$ cat config.mk
export PLATFORM = ihp-sg13g2
export DESIGN_NAME = booth_radix4_seq_mult
export DESIGN_NICKNAME = d
export VERILOG_FILES = /design/src/rtl/booth_radix4_seq_mult.sv
export SDC_FILE = /design/constraint.sdc
export NUM_CORES = 1
export LEC_CHECK = 0
export CAP_MARGIN = 0
export CORE_MARGIN = 24
export CORE_UTILIZATION = 58
export CTS_CLUSTER_SIZE = 5
export DETAILED_ROUTE_END_ITERATION = 8
export DONT_BUFFER_PORTS = 1
export GPL_TIMING_DRIVEN = 0
export MAX_ROUTING_LAYER = Metal4
export PLACE_DENSITY = 0.86
export SYNTH_ARGS = -nofsm -noshare
export SYNTH_HDL_FRONTEND = slang
export SYNTH_SLANG_ARGS = --single-unit
$ cat constraint.sdc
create_clock -name clk -period 2.7 [get_ports clk]
set_input_delay 0.135 -clock clk [delete_from_list [all_inputs] [get_ports clk]]
set_output_delay 0.135 -clock clk [all_outputs]
set_load 0.01 [all_outputs]
$ cat src/rtl/booth_radix4_seq_mult.sv
// booth_radix4_seq_mult: iterative radix-4 Booth multiplier, one digit per cycle, valid/ready on both sides.
// Define BOOTH_EARLY_TERM_EN to finish as soon as all remaining Booth digits are zero.
module booth_radix4_seq_mult #(
  parameter int WIDTH = 8,
  parameter int CNT_W = $clog2(WIDTH/2+2)
) (
  input  logic               clk,
  input  logic               rst,
  input  logic               in_valid,
  output logic               in_ready,
  input  logic [WIDTH-1:0]   in_a,
  input  logic [WIDTH-1:0]   in_b,
  input  logic               in_signed,
  output logic               out_valid,
  input  logic               out_ready,
  output logic [2*WIDTH-1:0] out_prod
);
  localparam int EW = WIDTH+2;
  localparam int AW = 2*WIDTH+2;
  localparam logic [CNT_W-1:0] LAST = CNT_W'(WIDTH/2);
  typedef enum logic [1:0] {IDLE, BUSY, DONE} state_t;
  state_t state_q, state_d;
  logic [EW-1:0] a_q, a_d, b_q, b_d;
  logic [AW-1:0] acc_q, acc_d, a_x, mag, term;
  logic [CNT_W-1:0] cnt_q, cnt_d;
  logic [2*WIDTH-1:0] out_prod_q, out_prod_d;
  logic out_valid_q, out_valid_d, last;
  logic [2:0] trip;
`ifdef BOOTH_EARLY_TERM_EN
  logic signed [EW-1:0] hi;
`endif
  assign in_ready  = !rst && state_q == IDLE;
  assign out_valid = out_valid_q;
  assign out_prod  = out_prod_q;
  always_comb begin
    a_x  = {{WIDTH{a_q[EW-1]}}, a_q};
    // {b,0} supplies the implicit B'[-1]=0 below the multiplier
    trip = 3'({b_q, 1'b0} >> {cnt_q, 1'b0});
    mag  = trip == 3'b011 ? a_x << 1 :
           trip == 3'b100 ? -(a_x << 1) :
           (trip == 3'b001 || trip == 3'b010) ? a_x :
           (trip == 3'b101 || trip == 3'b110) ? -a_x : '0;
    term = mag << {cnt_q, 1'b0};
`ifdef BOOTH_EARLY_TERM_EN
    hi   = $signed(b_q) >>> {cnt_q, 1'b1};
    last = cnt_q == LAST || hi == '0 || &hi;
`else
    last = cnt_q == LAST;
`endif
    state_d     = state_q;
    a_d         = a_q;
    b_d         = b_q;
    acc_d       = acc_q;
    cnt_d       = cnt_q;
    out_prod_d  = out_prod_q;
    out_valid_d = out_valid_q;
    if (state_q == IDLE && in_valid) begin
      a_d     = in_signed ? {{2{in_a[WIDTH-1]}}, in_a} : {2'b00, in_a};
      b_d     = in_signed ? {{2{in_b[WIDTH-1]}}, in_b} : {2'b00, in_b};
      acc_d   = '0;
      cnt_d   = '0;
      state_d = BUSY;
    end else if (state_q == BUSY) begin
      acc_d = acc_q + term;
      cnt_d = cnt_q + CNT_W'(1);
      if (last) begin
        out_prod_d  = acc_d[2*WIDTH-1:0];
        out_valid_d = 1'b1;
        state_d     = DONE;
      end
    end else if (state_q == DONE && out_ready) begin
      out_valid_d = 1'b0;
      state_d     = IDLE;
    end
  end
  always_ff @(posedge clk) begin
    if (rst) begin
      state_q     <= IDLE;
      a_q         <= '0;
      b_q         <= '0;
      acc_q       <= '0;
      cnt_q       <= '0;
      out_prod_q  <= '0;
      out_valid_q <= 1'b0;
    end else begin
      state_q     <= state_d;
      a_q         <= a_d;
      b_q         <= b_d;
      acc_q       <= acc_d;
      cnt_q       <= cnt_d;
      out_prod_q  <= out_prod_d;
      out_valid_q <= out_valid_d;
    end
  end
endmodule

Word-level counts from Yosys, hierarchy flattened

Index checks and enable logic that the tools add are counted.

Add/subtract/negate cells: 4
Equality and inequality tests: 11
Shift-type cells: 2
Muxes and demuxes: 13
Bitwise operators: 1
Reductions and logical operators: 14

Operator list:

| operator                                            | number |
|---|---|
| two-way mux 18 bit                                  | 4 |
| negation 18 bit                                     | 2 |
| two-way mux 10 bit                                  | 2 |
| adder 18 bit                                        | 1 |
| << shifter 18 x 4 -> 18 bit                         | 1 |
| equality test 3 bit, second input constant          | 4 |
| >> shifter 11 x 4 -> 3 bit                          | 1 |
| equality test 3 x 2 -> 1 bit, second input constant | 2 |
| two-way mux 2 bit                                   | 3 |
| AND reduction 3 bit                                 | 2 |
| two-way mux 1 bit                                   | 4 |
| AND reduction 2 bit                                 | 2 |
| adder 3 x 1 -> 3 bit, second input constant         | 1 |
| equality test 3 x 1 -> 1 bit, second input constant | 1 |
| logical AND 1 bit                                   | 3 |
| inequality test 3 bit, second input constant        | 1 |
| nonzero test 3 bit                                  | 1 |
| equality test 2 x 1 -> 1 bit, second input constant | 1 |
| equality test 2 bit, second input constant          | 1 |
| logical NOT 2 bit                                   | 1 |
| logical OR 1 bit                                    | 2 |
| inequality test 2 bit, second input constant        | 1 |
| nonzero test 2 bit                                  | 1 |
| OR reduction 2 bit                                  | 1 |
| 2 further kinds                                     | 2 |

Register bits after elaboration: 60
Bits of input ports: 21
Output and inout bits: 18
Logic and storage cells: 53

Logic depth before layout (Yosys ltp)

Gate-level depths: netlist of the first run.

Word-level depth: 9
Gate-level depth with buffers: 22
Gate-level depth less buffers: 17

Worst setup path after synthesis of the first run

Ideal clock, no wire load.

Path type: reg2reg
Start point: register cnt_q[0]
End point: register acc_q[14]
Setup time: 0.122 ns
Data arrival time: 2.721 ns
Required time: 2.578 ns
Slack: -0.143 ns
Cell stages (with the launch flop): 21
Path buffers: 3
Clock period less this slack: 2.843 ns
Path through: dfrbpq_1 > buf_8 > mux2_1 > a22oi_1 > and2_1 > xnor2_1 > buf_4 > a21o_2 > o21ai_1 > a221oi_1 > or2_2 > a221oi_1 > or3_1 > nand4_1 > buf_4 > nand4_1 > nand4_1 > nand4_1 > and3_2 > nor3_2 > mux2_1

Word-level cells in the longest chain between the ends: 9
Elaborated cells between the ends (all ways): 15
Those cells by class: add/sub: 1; eq/ne: 6; shift: 2; mux: 4; reduce/logical: 2

RTL lines:

| item                            | line | source |
|---|---|---|
| from (decl)                     | 25   | `logic [CNT_W-1:0] cnt_q, cnt_d;` |
| from (signal assigned)          | 90   | `cnt_q <= cnt_d;` |
| >> shifter 11 x 4 -> 3 bit      | 38   | `trip = 3'({b_q, 1'b0} >> {cnt_q, 1'b0});` |
| equality test 3 bit             | 42   | `(trip == 3'b101 \|\| trip == 3'b110) ? -a_x : '0;` |
| logical OR 1 bit                | 42   |  |
| two-way mux 18 bit              | 42   |  |
| two-way mux 18 bit              | 41   | `(trip == 3'b001 \|\| trip == 3'b010) ? a_x :` |
| two-way mux 18 bit              | 40   | `trip == 3'b100 ? -(a_x << 1) :` |
| two-way mux 18 bit              | 39   | `mag = trip == 3'b011 ? a_x << 1 :` |
| << shifter 18 x 4 -> 18 bit (*) | 43   | `term = mag << {cnt_q, 1'b0};` |
| adder 18 bit (*)                | 64   | `acc_d = acc_q + term;` |
| to (signal assigned)            | 81   | `acc_q <= '0;` |
| to (signal assigned)            | 89   | `acc_q <= acc_d;` |
| to (decl)                       | 24   | `logic [AW-1:0] acc_q, acc_d, a_x, mag, term;` |

Every way passes the cells marked *; elsewhere a longest branch is shown, timed or not.
A chain may end at the register's enable or synchronous reset.

Worst setup path after layout of the first run

Start point: register cnt_q[0]
End point: register out_prod_q[10], in the netlist out_prod[10]

Word-level cells in the longest chain between the ends: 9
Elaborated cells between the ends (all ways): 17
Those cells by class: add/sub: 1; eq/ne: 7; shift: 2; mux: 4; reduce/logical: 3

RTL lines:

| item                        | line | source |
|---|---|---|
| >> shifter 11 x 4 -> 3 bit  | 38   |  |
| equality test 3 bit         | 42   |  |
| logical OR 1 bit            | 42   |  |
| two-way mux 18 bit          | 42   |  |
| two-way mux 18 bit          | 41   |  |
| two-way mux 18 bit          | 40   |  |
| two-way mux 18 bit          | 39   |  |
| << shifter 18 x 4 -> 18 bit | 43   |  |
| adder 18 bit                | 64   |  |
| to (signal assigned)        | 91   | `out_prod_q <= out_prod_d;` |
| to (decl)                   | 26   | `logic [2*WIDTH-1:0] out_prod_q, out_prod_d;` |

Parallel ways exist; a longest one is shown, timed or not.

==> impl_summary.md, run 1 <==
Clock tree
Clock latency on the worst-skew pair, taken at its later pin, is 0.26 ns. The clock tree root driver cell is sg13g2_buf_4. The maximum level of the CTS H-tree is 3. The longest clock path from root to sink contains 2 buffers. The number of buffers inserted during clock tree synthesis is 9. The TritonCTS clock tree is built. Clock-pin slew was measured on the worst setup and hold paths at 0.06 ns. The CTS sink count is 56.

Global routing
The sum of overflow across all layers after global routing is 0. The number of global-route vias before repair was 5153. For this run, the total global-route usage over all layers was measured as 0.142. The first global-routing pass estimated 33900 µm of wire.

Entering global routing, the biggest net connects 9 pins. The number of antenna violations at the first check in global routing was 0.

Timing
The final clock period utilization by the worst path is 1.33. Setup violations remaining at the end of the flow were counted as 20. The hold violation total from the final report is 0. The number of max-fanout violations in the final report was 0. The slew at the pin with the worst max-slew slack is 0.372 ns. Setup repair after global routing could not meet its margin everywhere. The routed design could run at a clock period as short as 3.59 ns. The worst pin sits at a relative slew slack of 0.852. The number of pins with negative max-slew slack in the final report is 0. Based on the critical path, the design can be clocked at up to 0.278 GHz. The largest clock skew in the final design is 0.0145 ns.

The hold slack is 0.00929 ns. Once routing completed, OpenROAD measured the worst setup slack at -0.891 ns.

Floorplan
The floorplan has 30 rows. 39 I/O pins were placed. The initial utilization of the core area, before any placement, comes to 0.613.

The region available for standard cell placement spans 0.0135 mm². During tapcell insertion the tool placed 0 well taps. The die covers 0.0280 mm².

The die is 167 µm tall. The die is 167 µm wide.

Detailed routing
Summed over all layers, the routed wires come to 26100 µm. In the routed layout, each cell is associated on average with a via count of 7.21. The remaining antenna violation count is 0.

The number of iterations in the first detailed-routing pass is 5. The routed wire length per instance is 31.2 µm. The detailed router placed 6038 vias in this run. The detailed-route DRC error count is 0. The first routing iteration left 940 violations.

Power and ir drop
The design draws 1.98 mW. Across the VDD grid, the largest voltage drop is 3.44 mV. The total power per unit cell area is 188 mW/mm². For this design the static power due to leakage is 274 nW.

Logic synthesis
The number of different library cells used by synthesis comes to 41. Of the synthesized area, sequential elements account for 0.332. The number of instances in the synthesized netlist is 616. In this run the cell area of the synthesized design comes to 0.00827 mm². A synthesized cell averages 13.4 µm². The number of warnings issued by yosys is 1. The synthesized design contains 56 register bits.

Placement
Before CTS, the worst setup slack after placement is -1.08 ns. In this run the cell area measured after placement is 0.00888 mm². At the end of routability-driven placement, the weighted congestion stood at 0.585. Once detailed placement completed, the half-perimeter wirelength came to 14600 µm. Input and output buffers added on the ports amount to 0.

Outcome
The checks that failed: negative setup slack. The flow ran to the end, but the final reports show violations.

Setup path
The data arrival time of the critical path is 3.70 ns. The critical path start-end classification is flop to flop. The required time of the critical path is 2.81 ns. The delay of the slowest cell on the worst path is 0.23 ns.

The endpoint of the worst-slack reg-to-reg timing path is out_prod[10]$_SDFFE_PP0P_. The timing startpoint of the critical path is cnt_q[0]$_SDFFE_PP0P_. Among the stages of the critical path, the cell type that occurs most often is sg13g2_buf_8. The type of element capturing the critical path is a flop.

Of all nets on the critical path, the largest fanout is 6. STA classifies the critical path startpoint as a flop. The cell count of the worst reg-to-reg path is 28.

The startpoint of the most critical register-to-register path is cnt_q[0]$_SDFFE_PP0P_. The reg2reg setup slack is -0.89 ns. On the critical path, the stage with the largest delay is an instance of sg13g2_nor2_1.

Cells and area
The area of all placed cells without fillers is 0.0105 mm². Relative to the synthesized area, the layout overhead comes to 27.3%. The number of antenna diodes in the final layout is 0. Of the cells placed in the final design, the portion with a size suffix greater than 1 is 0.125. The final net count is 860.

Hold path
The class of the most critical hold timing path is input port to flop. The critical hold path startpoint is in_signed. The count of cells along the worst hold path is 2. The terminating pin of the worst hold path is b_q[8]$_SDFFE_PP0P_.

Flow run
Across the run, the number of max-cap violations was 0.
==> cell usage after synthesis, drive strengths merged <==
cell	instances	area, µm²
and3	8	102
and4	4	58.1
a21o	16	205
nor4	2	21.8
a22oi	13	141
nand3b	2	25.4
or2	12	111
a221oi	12	174
nand3	28	254
a21oi	62	579
nor2	60	443
o21ai	31	281
tiehi	1	7.26
xnor2	33	479
or4	3	43.5
and2	28	254
dfrbpq	56	2740
inv	21	116
nand4	9	98.0
or3	10	127
mux4	4	152
buf	46	443
nor3	18	171
nor2b	9	88.9
xor2	9	131
mux2	13	236
nand2b	7	63.5
nand2	99	722
==> critical path: cells and delay by family (launching register included) <==
family	cells	cell delay (ns)
compound gates	7	0.92
xor+xnor	3	0.41
buf+inv	12	1.09
flops	1	0.21
simple gates	6	0.79
==> cells by family after synthesis <==
family	after synthesis	share of synthesized area
simple gates	299	0.312
compound gates	134	0.167
buf+inv	67	0.0676
flops	56	0.332
xor+xnor	42	0.0737
mux	17	0.0470
other cells	1	0.000878
==> metal layers <==
layer / global-route usage / up-vias / wire, µm / part of all wire
Metal1: - / 2545 / - / -
Metal2: 0.261 / 2688 / 10800 / 0.41
Metal3: 0.150 / 805 / 10300 / 0.39
Metal4: 0.0136 / 0 / 5020 / 0.19
Metal5: - / - / 0 / 0
==> cells in the final DEF (no fill, tap or decap), types with 5 or more instances in the layout <==
cell type,Yosys,final
sg13g2_a21o_1,15,15
sg13g2_a21oi_1,59,48
sg13g2_a21oi_2,3,14
sg13g2_a221oi_1,12,12
sg13g2_a22oi_1,13,13
sg13g2_and2_1,28,25
sg13g2_and3_1,7,5
sg13g2_buf_1,36,145
sg13g2_buf_2,4,20
sg13g2_buf_4,2,19
sg13g2_buf_8,3,9
sg13g2_dfrbpq_1,56,53
sg13g2_dlygate4sd3_1,0,16
sg13g2_inv_1,20,20
sg13g2_mux2_1,13,13
sg13g2_nand2_1,98,93
sg13g2_nand2_2,1,6
sg13g2_nand2b_1,7,7
sg13g2_nand3_1,28,28
sg13g2_nand4_1,9,9
sg13g2_nor2_1,58,51
sg13g2_nor2_2,2,9
sg13g2_nor2b_1,7,6
sg13g2_nor3_1,17,11
sg13g2_nor3_2,1,7
sg13g2_o21ai_1,31,31
sg13g2_or2_1,11,11
sg13g2_or3_1,10,9
sg13g2_tiehi,1,56
sg13g2_xnor2_1,33,33
sg13g2_xor2_1,9,9
==> report_power, final <==
| group | switching [mW] | internal, mW | total (mW) |
|---|---|---|---|
| clock | 0.207 | 0.124 | 0.331 |
| sequential | 0.0132 | 1.14 | 1.16 |
| combinational | 0.296 | 0.199 | 0.496 |
| total | 0.517 | 1.47 | 1.98 |
==> sequential cells by signal (all words and copies together) (netlist names) <==
| name | flops |
|---|---|
| cnt_q | 3 |
| b_q | 9 |
| a_q | 9 |
| state_q | 2 |
| out_valid | 1 |
| out_prod | 16 |
| acc_q | 16 |
==> repair_timing <==
item                                    4_1_cts  5_1_grt
setup buffers                                82       51
endpoints found under the hold margin        15        2
pin swaps                                    65       55
hold buffers                                 14        2
endpoints found under the setup margin       25       25
cloned                                        0        0
gates resized for setup                      40       45
==> how the worst max path moves through the flow <==
stage               slack, ns  depth (start not counted)                   endpoint
floorplan               -0.09                         21     acc_q[14]$_SDFFE_PP0P_
global placement        -0.49                         21     acc_q[15]$_SDFFE_PP0P_
detailed placement      -1.08                         23     acc_q[14]$_SDFFE_PP0P_
CTS                     -0.37                         25  out_prod[12]$_SDFFE_PP0P_
global route             -1.0                         24  out_prod[14]$_SDFFE_PP0P_
finish                  -0.89                         28  out_prod[10]$_SDFFE_PP0P_
==> final cells by class <==
class	instances	area, µm²
Sequential cell	56	2750
Clock buffer	9	131
Fill cell	490	2970
Inverter	21	116
Tie cell	56	406
Multi-Input combinational cell	492	5140
Timing Repair Buffer	163	1620
Buffer	40	365
==> per-stage QoR <==
step	setup TNS (ns)	utilization	std cells
after global routing	-16.49	0.780	837
after global placement	-5.22	0.642	671
final	-13.76	0.780	837
after floorplan	-0.340	-	671
after CTS	-4.92	0.738	798
after detailed placement	-16.06	0.658	700
No activity file was read; power rests on OpenSTA's default activity.
==> inputs of run 2 (changes only) <==
CORE_MARGIN = 20   (was 24)
==> run 2 against run 1 <==
The run still ends with negative setup slack unresolved. Die area shrank 9.3%. Worst setup slack improved by 0.022 ns. Utilization is 1.3 points lower. Sequential share of layout area increased by 0.44 points. Clock power barely moved. Worst hold slack worse by 0.0018 ns. Wire length decreased by 4.4%. Critical path depth down 5. Largest cell class unchanged. Highest routed layer unchanged.
==> impl_summary.md, run 2 (same netlist as run 1, synthesis figures left out) <==
Timing
The hold violation total from the final report is 0 (unchanged). The headroom to the max-slew limit is 0.847 (-0.00430). The largest clock skew in the final design is 0.0173 ns (+0.00280 ns). The number of max-fanout violations in the final report is 0 (unchanged). The final critical-path setup slack was -0.869 ns (+0.0217 ns). The highest attainable clock frequency was 0.280 GHz (+0.61%).

The slew at the pin with the worst max-slew slack was 0.383 ns (+0.0108 ns). Setup repair after global routing could not meet its margin everywhere. The count of endpoints failing setup in the final report is 22 (+10%). The final clock period utilization by the worst path came to 1.32 (-0.00804). The total negative slack for setup checks came to -12.11 ns (+1.65 ns). The number of pins with negative max-slew slack in the final report is 0 (unchanged). The post-layout minimum cycle time is 3.57 ns (-0.0217 ns).

Setup path
The number of buffers and inverters on the critical path is 6 (-6). The sort of element at the start of the critical path is a flop. The reg2reg setup slack is -0.87 ns (+0.02 ns).

The delay of the slowest cell on the worst path was 0.25 ns (+0.02 ns). In this run the critical register-to-register path is launched from cnt_q[1]$_SDFFE_PP0P_. Traced cell by cell, the critical path runs through buf_16, buf_1, nor2b_2, buf_2, nand3_1, buf_1, nand3_1, a21oi_1, a22oi_1, or2_1, a221oi_1, or3_1, a221oi_1, or3_1, nand4_1, buf_4, a22oi_1, buf_2, o21ai_1, nand3_1, and3_2, nor3_2, mux2_1. The kind of cell adding the most delay to the critical path is simple AND/OR/NAND/NOR gates. The cell count of the worst reg-to-reg path came to 23 (-18%). The data arrival time of the critical path came to 3.69 ns (about the same). The peak fanout along the critical path is 7 (+1). STA classifies the critical path endpoint as a flop. The timing startpoint of the critical path is cnt_q[1]$_SDFFE_PP0P_.

The critical path start-end classification is flop to flop. The endpoint of the worst-slack reg-to-reg timing path is acc_q[14]$_SDFFE_PP0P_. The slowest stage cell on the critical path is sg13g2_a221oi_1.

The count of cell instances traversed by the critical path is 23 (-18%). The required time of the critical path is 2.82 ns (about the same). The cell occurring most often along the worst timing path is sg13g2_nand3_1. The critical path ends at acc_q[14]$_SDFFE_PP0P_.

Cells and area
The final net count is 851 (-1.0%). The share of final-layout standard cells stronger than drive strength 1 is 0.121 (-0.00468). The layout overhead on the synthesized area is 25.2%. In the layout the commonest cells are sg13g2_buf_1, sg13g2_nand2_1, sg13g2_tiehi, sg13g2_dfrbpq_1. The commonest non-fill, non-tap cell in the layout is sg13g2_buf_1.

The count of filler cells inserted in the layout is 507 (+3.5%). The share of the core filled with cells in the final layout is 0.767 (-0.0130). The number of antenna repair diodes is 0 (unchanged).

Floorplan
The number of tapcells is 0 (unchanged). The total die area is 0.0254 mm² (-9.3%). The die height is 159 µm (-4.8%). The number of I/O pins is 39 (unchanged). The placeable core region came to 0.0135 mm² (unchanged). The floorplan die width is 159 µm (-4.8%). The starting density of the core is 0.613 (unchanged). The number of core rows was 30 (unchanged).

Detailed routing
The Metal3 routed wirelength is 10100 µm (-2.0%). The total wire length after detailed routing came to 24900 µm (-4.4%). The number of iterations in the first detailed-routing pass is 7 (+2).

The wire length on Metal2 was 10300 µm (-4.4%). The remaining antenna violation count was 0 (unchanged). The ratio of routed vias to standard cells is 7.16 (-0.80%).

The detailed-route DRC error count is 0 (unchanged). The routed wire length per instance is 30.1 µm (-3.4%). The Metal4 routed wirelength is 4560 µm (-9.3%).

The detailed-route via count was 5925 (-1.9%). The violation count after the first detailed-routing iteration is 893 (-5.0%).

Clock tree
The clock latency of the later-clocked register in the worst-skew pair is 0.25 ns (about the same). The tree is rooted in a sg13g2_buf_4. The clock transition at the registers of the reported paths is 0.06 ns (about the same). The maximum count of clock buffers along a single path is 2 (unchanged).

The maximum level of the CTS H-tree is 3 (unchanged). The TritonCTS clock tree is built. The CTS sink count came to 56 (unchanged). The number of buffers inserted during clock tree synthesis is 9 (unchanged).

Outcome
The final reports fail on negative setup slack. The flow ran to the end, but the final reports show violations.

Power and ir drop
The combinational fraction of design power was 0.245 (-0.005). The portion of total power attributed to the clock network came to 0.167 (about the same). The sequential cell fraction of total power is 0.588 (+0.005).

The total power per unit cell area is 190 mW/mm² (+0.93%). The net switching power was 0.506 mW (-2.0%). The worst supply voltage drop on vdd is 2.44 mV (-29%). The leakage power summed over all cells is 276 nW (+0.89%). The fraction of power spent switching nets is 0.257 (-0.00337). The cell internal power dissipation is 1.46 mW (-0.31%).

Global routing
The overall global routing resource usage was 0.163 (+0.0209). The number of antenna violations at the first check in global routing is 0 (unchanged). The sum of overflow across all layers after global routing is 0 (unchanged). The pin count of the biggest net entering global routing is 9 (unchanged). The wire length of the first global-routing pass came to 34900 µm (+3.0%).

The number of global-route vias before repair was 5201 (+0.93%).

Placement
The weighted congestion at the end of routability-driven global placement is 0.631 (+7.9%). The HPWL after detailed placement is 14800 µm (+1.4%). The number of buffers added on ports is 0 (unchanged). The minimum setup slack after placement is -1.08 ns (+0.00403 ns).

Hold path
The class of the most critical hold timing path is input port to flop.

Flow run
The count of maximum capacitance violations is 0 (unchanged).
-- run 2: cell count changes in the layout (fill, tap and decap cells not counted), moves of 2 or more --
cell           delta
sg13g2_buf_8      -5
sg13g2_buf_1      -4
sg13g2_buf_2      +4
sg13g2_buf_4      -3
sg13g2_nor2_1     -2
sg13g2_nor2_2     +2
-- run 2: worst reg2reg max path, stage by stage (launching register included) --
cell	delay [ns]
sg13g2_dfrbpq_2	0.23
sg13g2_buf_16	0.09
sg13g2_buf_1	0.09
sg13g2_nor2b_2	0.04
sg13g2_buf_2	0.09
sg13g2_nand3_1	0.08
sg13g2_buf_1	0.13
sg13g2_nand3_1	0.24
sg13g2_a21oi_1	0.23
sg13g2_a22oi_1	0.14
sg13g2_or2_1	0.17
sg13g2_a221oi_1	0.25
sg13g2_or3_1	0.15
sg13g2_a221oi_1	0.10
sg13g2_or3_1	0.19
sg13g2_nand4_1	0.06
sg13g2_buf_4	0.11
sg13g2_a22oi_1	0.12
sg13g2_buf_2	0.13
sg13g2_o21ai_1	0.18
sg13g2_nand3_1	0.18
sg13g2_and3_2	0.16
sg13g2_nor3_2	0.10
sg13g2_mux2_1	0.19
-- run 2: power by group through the flow --
stage                     registers [mW]  logic [mW]  clock network [mW]
final                               1.16       0.483               0.329
after global routing                1.16       0.508               0.348
after CTS                           1.16       0.408               0.324
after detailed placement            1.17       0.356                   0
after global placement              1.17       0.330                   0
after floorplan                     1.17       0.271                   0
-- run 2: final cells by class --
type                            count  area (µm²)  share of cell area
Buffer                             38         352              0.0340
Clock buffer                        9         131              0.0126
Inverter                           21         116              0.0112
Multi-Input combinational cell    492        5130               0.496
Sequential cell                    56        2750               0.265
Tie cell                           56         406              0.0392
Timing Repair Buffer              156        1470               0.142
-- run 2: routing by layer --
layer	GRT usage	share of wire	vias up
Metal1	-	-	2523
Metal2	0.297	0.41	2634
Metal3	0.164	0.40	768
Metal4	0.0294	0.18	0
Metal5	-	0	-
-- run 2: how the worst min path moves through the flow --
stage	cells after the start	slack, ns	from	end
floorplan	2	0.24	in_a[0]	a_q[0]$_SDFFE_PP0P_
global placement	2	0.24	in_a[3]	a_q[3]$_SDFFE_PP0P_
detailed placement	2	0.24	in_a[1]	a_q[1]$_SDFFE_PP0P_
CTS	2	0.0005	in_a[2]	a_q[2]$_SDFFE_PP0P_
global route	2	-0.001	in_a[7]	a_q[7]$_SDFFE_PP0P_
finish	2	0.007	in_a[7]	a_q[7]$_SDFFE_PP0P_
-- run 2: stage by stage --
step | total power [mW] | hold WS (ns) | cell area (µm²) | instances
final | 1.97 | 0.00748 | 10400 | 828
after global routing | 2.01 | -0.00120 | 10400 | 828
after CTS | 1.89 | 0.000549 | 9990 | 800
after detailed placement | 1.53 | 0.245 | 8880 | 700
after global placement | 1.50 | 0.243 | 8670 | 671
after floorplan | 1.44 | 0.241 | 8670 | 671
-- run 2: what timing repair did --
item,CTS,global route
pin swaps,55,63
hold buffers,11,4
setup endpoints to repair,26,21
setup buffers,89,71
hold endpoints to repair,11,4
resized for setup,46,28
==> inputs of run 3 (changes only) <==
CORE_UTILIZATION = 35   (was 58)
PLACE_DENSITY = 0.59   (was 0.86)
==> run 3 against run 2 <==
The flow still finishes with violations (negative setup slack). Count of clock-buffer cells in the layout is the same. Clock power is 42% higher. Combinational power fell by 13%. Total power is 4.1% higher. Die area rose by 48%. Register-to-register slack improved by 0.38 ns. Fmax increased by 12%. Utilization shrank 32 points. Critical endpoint is now out_prod[15]$_SDFFE_PP0P_. Highest routed layer unchanged.
==> impl_summary.md, run 3 (same netlist as run 1, synthesis figures left out) <==
Timing
The hold slack is 0.0639 ns (+0.0564 ns). The largest clock skew in the final design is 0.00619 ns (-0.0111 ns). The hold violation total from the final report came to 0 (unchanged). The post-layout minimum cycle time is 3.19 ns (-0.376 ns).

The number of pins with negative max-slew slack in the final report is 0 (unchanged). The count of endpoints failing setup in the final report is 19 (-14%). The final clock period utilization by the worst path was 1.18 (-0.139). The slew at the pin with the worst max-slew slack is 0.432 ns (+0.0492 ns).

The highest attainable clock frequency is 0.313 GHz (+12%). The final critical-path setup slack was -0.493 ns (+0.376 ns). Setup repair after global routing could not meet its margin everywhere. The number of max-fanout violations in the final report is 0 (unchanged). The headroom to the max-slew limit is 0.828 (-0.0196).

Cells and area
The count of filler cells inserted in the layout is 1424 (+180%). The library cell used most frequently in the layout, excluding fill and tap cells, is sg13g2_buf_1. The area of all placed cells without fillers is 0.0101 mm² (-2.8%).

The final net count is 831 (-2.4%). Relative to the synthesized area, the layout overhead comes to 21.7%. The number of antenna repair diodes was 0 (unchanged).

The share of final-layout standard cells stronger than drive strength 1 is 0.108 (-0.0131). The non-filler instance count after layout is 808 (-2.4%). In the layout the commonest cells are sg13g2_buf_1, sg13g2_nand2_1, sg13g2_tiehi, sg13g2_dfrbpq_1, sg13g2_nor2_1.

Clock tree
The clock transition at the registers of the reported paths is 0.04 ns (-0.02 ns). The clock tree root driver cell is sg13g2_buf_8. The number of buffers inserted during clock tree synthesis was 9 (unchanged). The TritonCTS clock tree is built.

The CTS sink count came to 56 (unchanged). The hold-fix buffer count after cts came to 0 (-11). The maximum count of clock buffers along a single path is 2 (unchanged). The clock latency of the later-clocked register in the worst-skew pair was 0.18 ns (-0.07 ns). The maximum level of the CTS H-tree is 3 (unchanged).

Detailed routing
The wire length on Metal2 came to 10600 µm (+2.5%). The routed wire length per instance is 25.3 µm (-16%). The Metal3 routed wirelength was 9050 µm (-10%).

The number of iterations in the first detailed-routing pass came to 4 (-3). The detailed-route DRC error count is 0 (unchanged). The violation count after the first detailed-routing iteration is 302 (-66%). The Metal4 routed wirelength was 830 µm (-82%). The total wire length after detailed routing is 20500 µm (-18%). The remaining antenna violation count is 0 (unchanged). The ratio of routed vias to standard cells is 6.01 (-16%). The detailed-route via count is 4854 (-18%).

Placement
The minimum setup slack after placement came to -1.03 ns (+0.0465 ns). The instance area after placement is 0.00888 mm² (unchanged). The number of buffers added on ports is 0 (unchanged).

The HPWL after detailed placement was 15200 µm (+3.1%). The weighted congestion at the end of routability-driven global placement is 0.595 (-5.7%). The number of placed instances with taps included is 700 (unchanged).

Outcome
The checks that failed: negative setup slack. The run finished, with violations left.

Setup path
The sort of element at the start of the critical path is a flop. The startpoint of the most critical register-to-register path is cnt_q[1]$_SDFFE_PP0P_. The peak fanout along the critical path is 8 (+1). The critical path start-end classification is flop to flop.

The worst setup path is captured at a flop. The data arrival time of the critical path is 3.25 ns (-0.44 ns). The required time of the critical path came to 2.76 ns (-0.06 ns).

The critical path starts at cnt_q[1]$_SDFFE_PP0P_.

Global routing
The number of antenna violations at the first check in global routing was 0 (unchanged). The wire length of the first global-routing pass is 31700 µm (-9.4%). The overall global routing resource usage is 0.101 (-0.0620). The pin count of the biggest net entering global routing was 9 (unchanged). The number of global-route vias before repair is 4729 (-9.1%). The sum of overflow across all layers after global routing is 0 (unchanged).

Power and ir drop
The leakage power summed over all cells is 819 nW (+200%). The total power per unit cell area is 204 mW/mm² (+7.1%). The worst supply voltage drop on vdd came to 2.26 mV (-7.3%).

Floorplan
The placeable core region came to 0.0226 mm² (+67%). The number of I/O pins is 39 (unchanged). The number of tapcells came to 0 (unchanged).

The die height is 194 µm (+22%). The number of core rows is 39 (+30%). The floorplan die width came to 194 µm (+22%). The total die area is 0.0375 mm² (+48%). The starting density of the core was 0.366 (-0.246).

Flow run
The count of maximum capacitance violations came to 0 (unchanged).

Hold path
The critical hold path startpoint is in_b[3]. The class of the most critical hold timing path is input port to flop.
run 3: cell types whose count changed in the layout (fill, tap and decap cells not counted), moves of 3 or more:
cell	previous run	this run
sg13g2_buf_8	4	13
sg13g2_nor2_2	11	7
sg13g2_nor2_1	49	53
sg13g2_buf_4	16	4
sg13g2_dlygate4sd3_1	15	0
sg13g2_buf_2	24	21
run 3: layout make-up:
type	count	area [µm²]	area share
buffer	38	343	0.0341
clock buffer	9	212	0.0211
inverter	21	116	0.0115
multi-input combinational	492	5110	0.508
sequential	56	2750	0.273
tie	56	406	0.0404
timing repair buffer	136	1130	0.112
run 3: metal layers:
layer / GRT usage / part of all wire / up-vias
Metal1: - / - / 2489
Metal2: 0.185 / 0.52 / 2206
Metal3: 0.114 / 0.44 / 159
Metal4: 0.000720 / 0.041 / 0
Metal5: - / 0 / -
run 3: repair_timing:
item | 4_1_cts | 5_1_grt
endpoints found under the setup margin | 25 | 20
hold endpoints to repair | 0 | 0
resized for setup | 38 | 20
setup buffers | 87 | 33
gates cloned | 0 | 0
pin swaps | 63 | 61
run 3: worst paths after layout:
| kind | cells past startpoint | slack (ns) | endpoint |
|---|---|---|---|
| setup / recovery | 26 | -0.49 | out_prod[15]$_SDFFE_PP0P_ |
| hold / removal | 2 | 0.06 | b_q[3]$_SDFFE_PP0P_ |
| setup reg to reg | 26 | -0.49 | out_prod[15]$_SDFFE_PP0P_ |
| hold reg to reg | 2 | 0.30 | b_q[0]$_SDFFE_PP0P_ |
run 3: worst max-delay path: stages (launching register included):
cell,delay (ns)
sg13g2_dfrbpq_2,0.20
sg13g2_buf_16,0.08
sg13g2_buf_1,0.07
sg13g2_nor2b_2,0.11
sg13g2_nand3_1,0.17
sg13g2_nand2_2,0.08
sg13g2_xnor2_1,0.13
sg13g2_buf_2,0.12
sg13g2_buf_1,0.08
sg13g2_and3_1,0.15
sg13g2_o21ai_1,0.11
sg13g2_a221oi_1,0.16
sg13g2_buf_2,0.13
sg13g2_or2_2,0.09
sg13g2_a221oi_1,0.09
sg13g2_or3_1,0.18
sg13g2_nand4_1,0.05
sg13g2_buf_2,0.10
sg13g2_nand4_1,0.19
sg13g2_buf_1,0.14
sg13g2_and4_1,0.09
sg13g2_a221oi_1,0.09
sg13g2_buf_2,0.13
sg13g2_buf_1,0.08
sg13g2_o21ai_1,0.06
sg13g2_a21o_1,0.14
sg13g2_a21oi_2,0.06
run 3: per-stage QoR:
step                      setup TNS, ns  power (mW)   util
after CTS                         -4.63        2.04  0.434
after detailed placement         -16.02        1.53  0.393
after floorplan                  -0.340        1.44      -
after global placement            -8.26        1.51  0.384
final                             -5.71        2.05  0.446
after global routing              -9.25        2.13  0.446
run 3: where the power goes:
part	internal [mW]	switching, mW
Clock	0.246	0.219
Combinational	0.172	0.249
Sequential	1.15	0.0111
Total	1.57	0.479
